`src/rtl/risc_run_controller.sv`:
```
// Run/step/breakpoint sequencer for the 5-stage RISC core: debounces the board buttons,
// generates the core clock-enable and tracks enabled cycles and the LED byte.
module risc_run_controller #(
    parameter int unsigned DEBOUNCE_CYCLES = 16,
    parameter int unsigned RUN_DIV         = 4
) (
    input  logic        clk,
    input  logic        reset,
    input  logic        btn_step,
    input  logic        btn_run,
    input  logic        bp_en,
    input  logic [31:0] bp_addr,
    input  logic [31:0] core_pc,
    input  logic [31:0] core_result,
    output logic        cpu_en,
    output logic [1:0]  state,
    output logic [31:0] cycle_count,
    output logic [7:0]  led
);

    localparam int unsigned CntW = (DEBOUNCE_CYCLES > 1) ? $clog2(DEBOUNCE_CYCLES) : 1;
    localparam int unsigned DivW = (RUN_DIV > 1) ? $clog2(RUN_DIV) : 1;
    localparam logic [CntW-1:0] CntLast = CntW'(DEBOUNCE_CYCLES - 1);
    localparam logic [DivW-1:0] DivLast = DivW'(RUN_DIV - 1);

    typedef enum logic [1:0] {
        StHalt  = 2'd0,
        StRun   = 2'd1,
        StStep  = 2'd2,
        StBreak = 2'd3
    } state_e;

    // Bit 1 = run button, bit 0 = step button.
    logic [1:0]      sync1;
    logic [1:0]      sync2;
    logic [1:0]      stable;
    logic [1:0]      stable_prev;
    logic [1:0]      press;
    logic [CntW-1:0] db_cnt [2];

    state_e          st;
    logic [DivW-1:0] div_cnt;
    logic            bp_skip;
    logic            run_p;
    logic            step_p;
    logic            bp_hit;

    assign run_p  = press[1];
    assign step_p = press[0];
    assign bp_hit = bp_en && (core_pc == bp_addr) && !bp_skip;
    assign state  = st;

    always_ff @(posedge clk or negedge reset) begin
        if (!reset) begin
            sync1       <= '0;
            sync2       <= '0;
            stable      <= '0;
            stable_prev <= '0;
            press       <= '0;
            db_cnt[0]   <= '0;
            db_cnt[1]   <= '0;
        end else begin
            sync1       <= {btn_run, btn_step};
            sync2       <= sync1;
            stable_prev <= stable;
            press       <= stable & ~stable_prev;
            for (int b = 0; b < 2; b++) begin
                if (sync2[b] == stable[b]) begin
                    db_cnt[b] <= '0;
                end else if (db_cnt[b] == CntLast) begin
                    stable[b] <= sync2[b];
                    db_cnt[b] <= '0;
                end else begin
                    db_cnt[b] <= db_cnt[b] + 1'b1;
                end
            end
        end
    end

    always_ff @(posedge clk or negedge reset) begin
        if (!reset) begin
            st          <= StHalt;
            cpu_en      <= 1'b0;
            div_cnt     <= '0;
            bp_skip     <= 1'b0;
            cycle_count <= '0;
            led         <= '0;
        end else begin
            cpu_en <= 1'b0;
            unique case (st)
                StHalt: begin
                    if (run_p) begin
                        st      <= StRun;
                        div_cnt <= '0;
                    end else if (step_p) begin
                        st     <= StStep;
                        cpu_en <= 1'b1;
                    end
                end
                StRun: begin
                    // A halt press wins over an enable falling due on the same edge.
                    if (run_p) begin
                        st <= StHalt;
                    end else if (div_cnt == DivLast) begin
                        div_cnt <= '0;
                        if (bp_hit) begin
                            st <= StBreak;
                        end else begin
                            cpu_en  <= 1'b1;
                            bp_skip <= 1'b0;
                        end
                    end else begin
                        div_cnt <= div_cnt + 1'b1;
                    end
                end
                StStep: begin
                    st <= StHalt;
                end
                StBreak: begin
                    // Resuming skips the breakpoint once so the core can leave the PC.
                    if (run_p) begin
                        st      <= StRun;
                        div_cnt <= '0;
                        bp_skip <= 1'b1;
                    end else if (step_p) begin
                        st     <= StStep;
                        cpu_en <= 1'b1;
                    end
                end
                default: st <= StHalt;
            endcase

            if (cpu_en) begin
                if (cycle_count != '1) begin
                    cycle_count <= cycle_count + 1'b1;
                end
                led <= core_result[7:0];
            end
        end
    end

endmodule

```
`config.mk`:
```
export PLATFORM = ihp-sg13g2
export DESIGN_NAME = risc_run_controller
export DESIGN_NICKNAME = d
export VERILOG_FILES = /design/src/rtl/risc_run_controller.sv
export SDC_FILE = /design/constraint.sdc
export NUM_CORES = 1
export LEC_CHECK = 0
export BUFFER_PORTS_ARGS = -buffer_cell sg13g2_buf_2
export CAP_MARGIN = 25
export CORE_UTILIZATION = 49
export CTS_BUF_LIST = sg13g2_buf_16
export DETAILED_ROUTE_END_ITERATION = 10
export PLACE_DENSITY = 0.83
export SYNTH_ARGS = -nofsm -noshare
export SYNTH_HDL_FRONTEND = slang
export SYNTH_SLANG_ARGS = --single-unit
```
`constraint.sdc`:
```
create_clock -name clk -period 1.5 [get_ports clk]
set_clock_uncertainty 0.05 [all_clocks]
set_input_delay 0.075 -clock clk [delete_from_list [all_inputs] [get_ports clk]]
set_output_delay 0.075 -clock clk [all_outputs]
set_load 0.02 [all_outputs]
```
==> results.md <==
Status:
- The run finished, with violations left.
- The checks that failed: fanout limit.

Timing:
- The tightest slew margin relative to the limit is 0.9006.
- Setup violations remaining at the end of the flow were counted as 0.
- The final hold violation count is 0.
- The final hold slack is 0.009619 ns.
- Of the available clock period, the critical path in the final layout requires 0.9296.
- The maximum clock frequency is 717.1 MHz.
- The max-fanout violation count was 1.
- The transition time at the pin with the least slew margin is 0.2493 ns.
- The count of final max-slew check failures is 0.
- The routed design could run at a clock period as short as 1.394 ns.

Setup path:
- Of all nets on the critical path, the largest fanout is 4.
- The critical path is of the reg -> reg type.
- The setup slack of the most critical reg-to-reg path is 0.11 ns.
- The data arrival time of the critical path is 1.43 ns.
- The signal on the critical path passes through nand4_1 > buf_1 > or4_1 > o21ai_1 > nor2_1 > xor2_1.
- STA classifies the critical path startpoint as a flop.
- The endpoint identified for the worst register-to-register timing path is cycle_count[13].
- The worst setup path is captured at a flop.
- The slowest stage of the critical path is the sg13g2_or4_1 cell.
- The critical path data required time is 1.53 ns.
- For this run, the slowest stage of the critical path takes 0.24 ns.
- The launch instance of the worst register-to-register path is cycle_count[28].
- For the worst flop-to-flop path, the logic depth is 6.

Floorplan:
- The initial utilization of the core area, before any placement, comes to 0.5027.
- Row generation in the floorplan step produced 28 rows.
- The region available for standard cell placement spans 11380 µm².
- For this design the top-level I/O count stands at 144.
- The x dimension of the die is 143.1 µm.
- The die is 143.1 µm tall.
- For this floorplan the total number of well-tap instances is 0.
- The floorplan step defined a die boundary enclosing 20460 µm².

Final layout:
- In the final layout, the share of cells above drive strength 1 is 0.3094.
- 0 antenna diodes ended up in the layout.
- Once layout is done, the placed cells without fillers occupy 7818 µm².
- The final net count is 562.
- The count of non-filler cells in the finished layout is 459.
- Compared with the post-synthesis result, the final layout area differs by 36.66%.

Placement:
- Summing all placed instances gives a cell area of 6906 µm².
- The post-DP HPWL is 9.627 mm.
- The cell count after placement is 434.
- Routability-driven placement finished with a final weighted congestion of 0.5039.
- The quantity of I/O buffers inserted on ports is 119.

Routing:
- The count of nets left with antenna violations once routing finished came out at 0.
- The routed wire length on Metal3 is 4.931 mm.
- The average wire length per cell after detail routing is 26.70 µm.
- The number of design-rule violations left by the first detailed-router iteration is 176.
- The routed design uses 428 µm of Metal4 wire.
- The highest metal layer carrying signal wires in the routed design is Metal5.
- The remaining routing DRC violations is 0.
- The first-pass detailed-route iteration total is 4.
- The wire length the detailed router placed on Metal2 is 6.876 mm.
- Using the TritonRoute via totals, the vias-per-cell ratio works out to 5.828.
- The number of vias after detailed routing is 2675.
- After detailed routing, the total wire length is 12.26 mm.

Clocking:
- The clock network latency to the later pin of the worst-skew pair is 0.21 ns.
- No sink is reached through more buffers than the 2 on the longest clock path.
- The tree is rooted in a sg13g2_buf_16.
- The H-tree was split into 4 levels.
- TritonCTS built the clock tree.
- The number of buffers added by the clock tree synthesis step is 17.
- The number of clock sinks is 64.
- Clock-pin slew was measured on the worst setup and hold paths at 0.02 ns.

Job:
- Max-cap violations in this run came to 0.

Synth:
- The most common cell in the netlist is sg13g2_dfrbpq_1.
- The biggest area contributor in the post-synthesis netlist is sg13g2_dfrbpq_1.
- The number of nets in the synthesized netlist is 399.
- The cell count after synthesis is 298.
- The dominant register cell in the synthesized netlist is sg13g2_dfrbpq_1.
- Sorting the synthesized cells by area gives the leading types as sg13g2_dfrbpq_1 (55%), sg13g2_xor2_1 (9.6%), sg13g2_xnor2_1 (4.8%), sg13g2_mux2_1 (4.4%), sg13g2_nor2_1 (3.6%).
- Ranked by instance count, the synthesized netlist is headed by sg13g2_dfrbpq_1 (64), sg13g2_xor2_1 (38), sg13g2_nor2_1 (28).
- Of the post-synthesis cell area, the dominant cell type holds 0.5481.
- The number of warnings reported in the yosys synthesis log is 1.
- The share of the Yosys chip area taken by registers is 0.5481.
- The per-instance average area after synthesis is 19.20 µm².
- In this run, synthesis produced a sequential element count of 64.
- Summing every instance area after synthesis gives 5721 µm².
- Counting distinct cell types in the post-synthesis netlist gives 28.

Global route:
- For this run, the total global-route usage over all layers was measured as 0.08063.
- The initial antenna violation count was 0.
- The total overflow left after global routing is 0.
- The global-route wire length before repair is 18.24 mm.
- The number of global-route vias before repair is 2700.
- Entering global routing, the biggest net connects 17 pins.

Hold path:
- The number of cells on the worst hold path is 2.
- The worst hold path endpoint is led[3].
- The min-delay analysis places its worst path in the category in -> reg.
- The source of the worst hold timing path is core_result[3].

Power:
- The worst-case IR drop observed on VDD is 0.007762 V.
- Dividing total power by cell area gives a power density of 612.1 nW/µm².
- Summed over all cells, the static leakage comes to 289.1 nW.
- The total chip power is 0.004786 W.
registers in the layout (all words and copies together) (netlist names):
| register | count |
|---|---|
| cpu_en | 1 |
| stable | 2 |
| stable_prev | 2 |
| state | 2 |
| sync2 | 2 |
| div_cnt | 2 |
| db_cnt | 8 |
| bp_skip | 1 |
| led | 8 |
| press | 2 |
| cycle_count | 32 |
| sync1 | 2 |
per-stage QoR:
| stage | utilization | setup TNS [ns] | worst slack [ns] |
|---|---|---|---|
| 2_1_floorplan | - | 0 | 0.1842 |
| 3_3_place_gp | 0.6068 | 0 | 0.1726 |
| 3_5_place_dp | 0.6068 | 0 | 0.1205 |
| 4_1_cts | 0.6803 | 0 | 0.09260 |
| 5_1_grt | 0.6870 | -0.005807 | -0.005807 |
| 6_report | 0.6870 | 0 | 0.1056 |
cell families after synthesis:
family          share of synthesized area
compound gates                    0.03900
flops                              0.5481
buf+inv                           0.01649
mux                               0.04440
xor+xnor                           0.1446
simple gates                       0.2074
placed cells by master, fill, tap and decap left out, types with 5 or more instances in the layout:
| cell | instances |
|---|---|
| sg13g2_a21oi_1 | 13 |
| sg13g2_nor2_1 | 28 |
| sg13g2_and2_1 | 8 |
| sg13g2_buf_2 | 120 |
| sg13g2_nand2_1 | 16 |
| sg13g2_buf_1 | 20 |
| sg13g2_nand4_1 | 16 |
| sg13g2_o21ai_1 | 6 |
| sg13g2_buf_16 | 17 |
| sg13g2_mux2_1 | 14 |
| sg13g2_xnor2_1 | 19 |
| sg13g2_xor2_1 | 38 |
| sg13g2_nor4_1 | 9 |
| sg13g2_dlygate4sd3_1 | 6 |
| sg13g2_inv_1 | 10 |
| sg13g2_dfrbpq_1 | 64 |
| sg13g2_and3_1 | 5 |
| sg13g2_nor3_1 | 5 |
| sg13g2_nor2b_1 | 7 |
| sg13g2_nand3_1 | 18 |
layer usage:
| layer | GRT usage | up-vias |
|---|---|---|
| Metal3 | 0.1106 | 72 |
| Metal4 | 0.004333 | 2 |
| Metal2 | 0.2212 | 1190 |
| Metal1 | - | 1411 |
| Metal5 | 0 | - |
report_power, final:
part           switching, W  internal, W
Clock              0.000582      0.00163
Combinational     0.0000917     0.000121
Sequential        0.0000185      0.00234
Total              0.000692      0.00409
how the worst max path moves through the flow:
| stage | start | end | slack [ns] |
|---|---|---|---|
| finish | cycle_count[28] | cycle_count[13] | 0.11 |
| global route | cycle_count[7] | cycle_count[16] | -0.006 |
| CTS | cycle_count[3] | cycle_count[20] | 0.09 |
| detailed placement | cycle_count[7] | cycle_count[20] | 0.12 |
| global placement | cycle_count[0] | cycle_count[30] | 0.17 |
| floorplan | cycle_count[0] | cycle_count[30] | 0.18 |
worst max-delay path, delay by kind of cell, from the launching register on:
kind            cells  cell delay [ns]
simple gates        3             0.56
flops               1             0.21
buf+inv             1             0.15
xor+xnor            1             0.10
compound gates      1             0.20
timing repair:
item                                    in CTS  in global routing
hold endpoints to repair                     4                  2
gates resized for setup                      0                  1
setup buffers                                0                  2
endpoints found under the setup margin       0                  4
hold buffers                                 4                  2
cell type report:
cell class	count	area (µm²)
multi-input combinational	221	2502
clock buffer	17	771.1
sequential	64	3135
inverter	10	54.43
fill	502	3562
timing repair buffer	147	1355
Power figures use the tool's default switching activity.
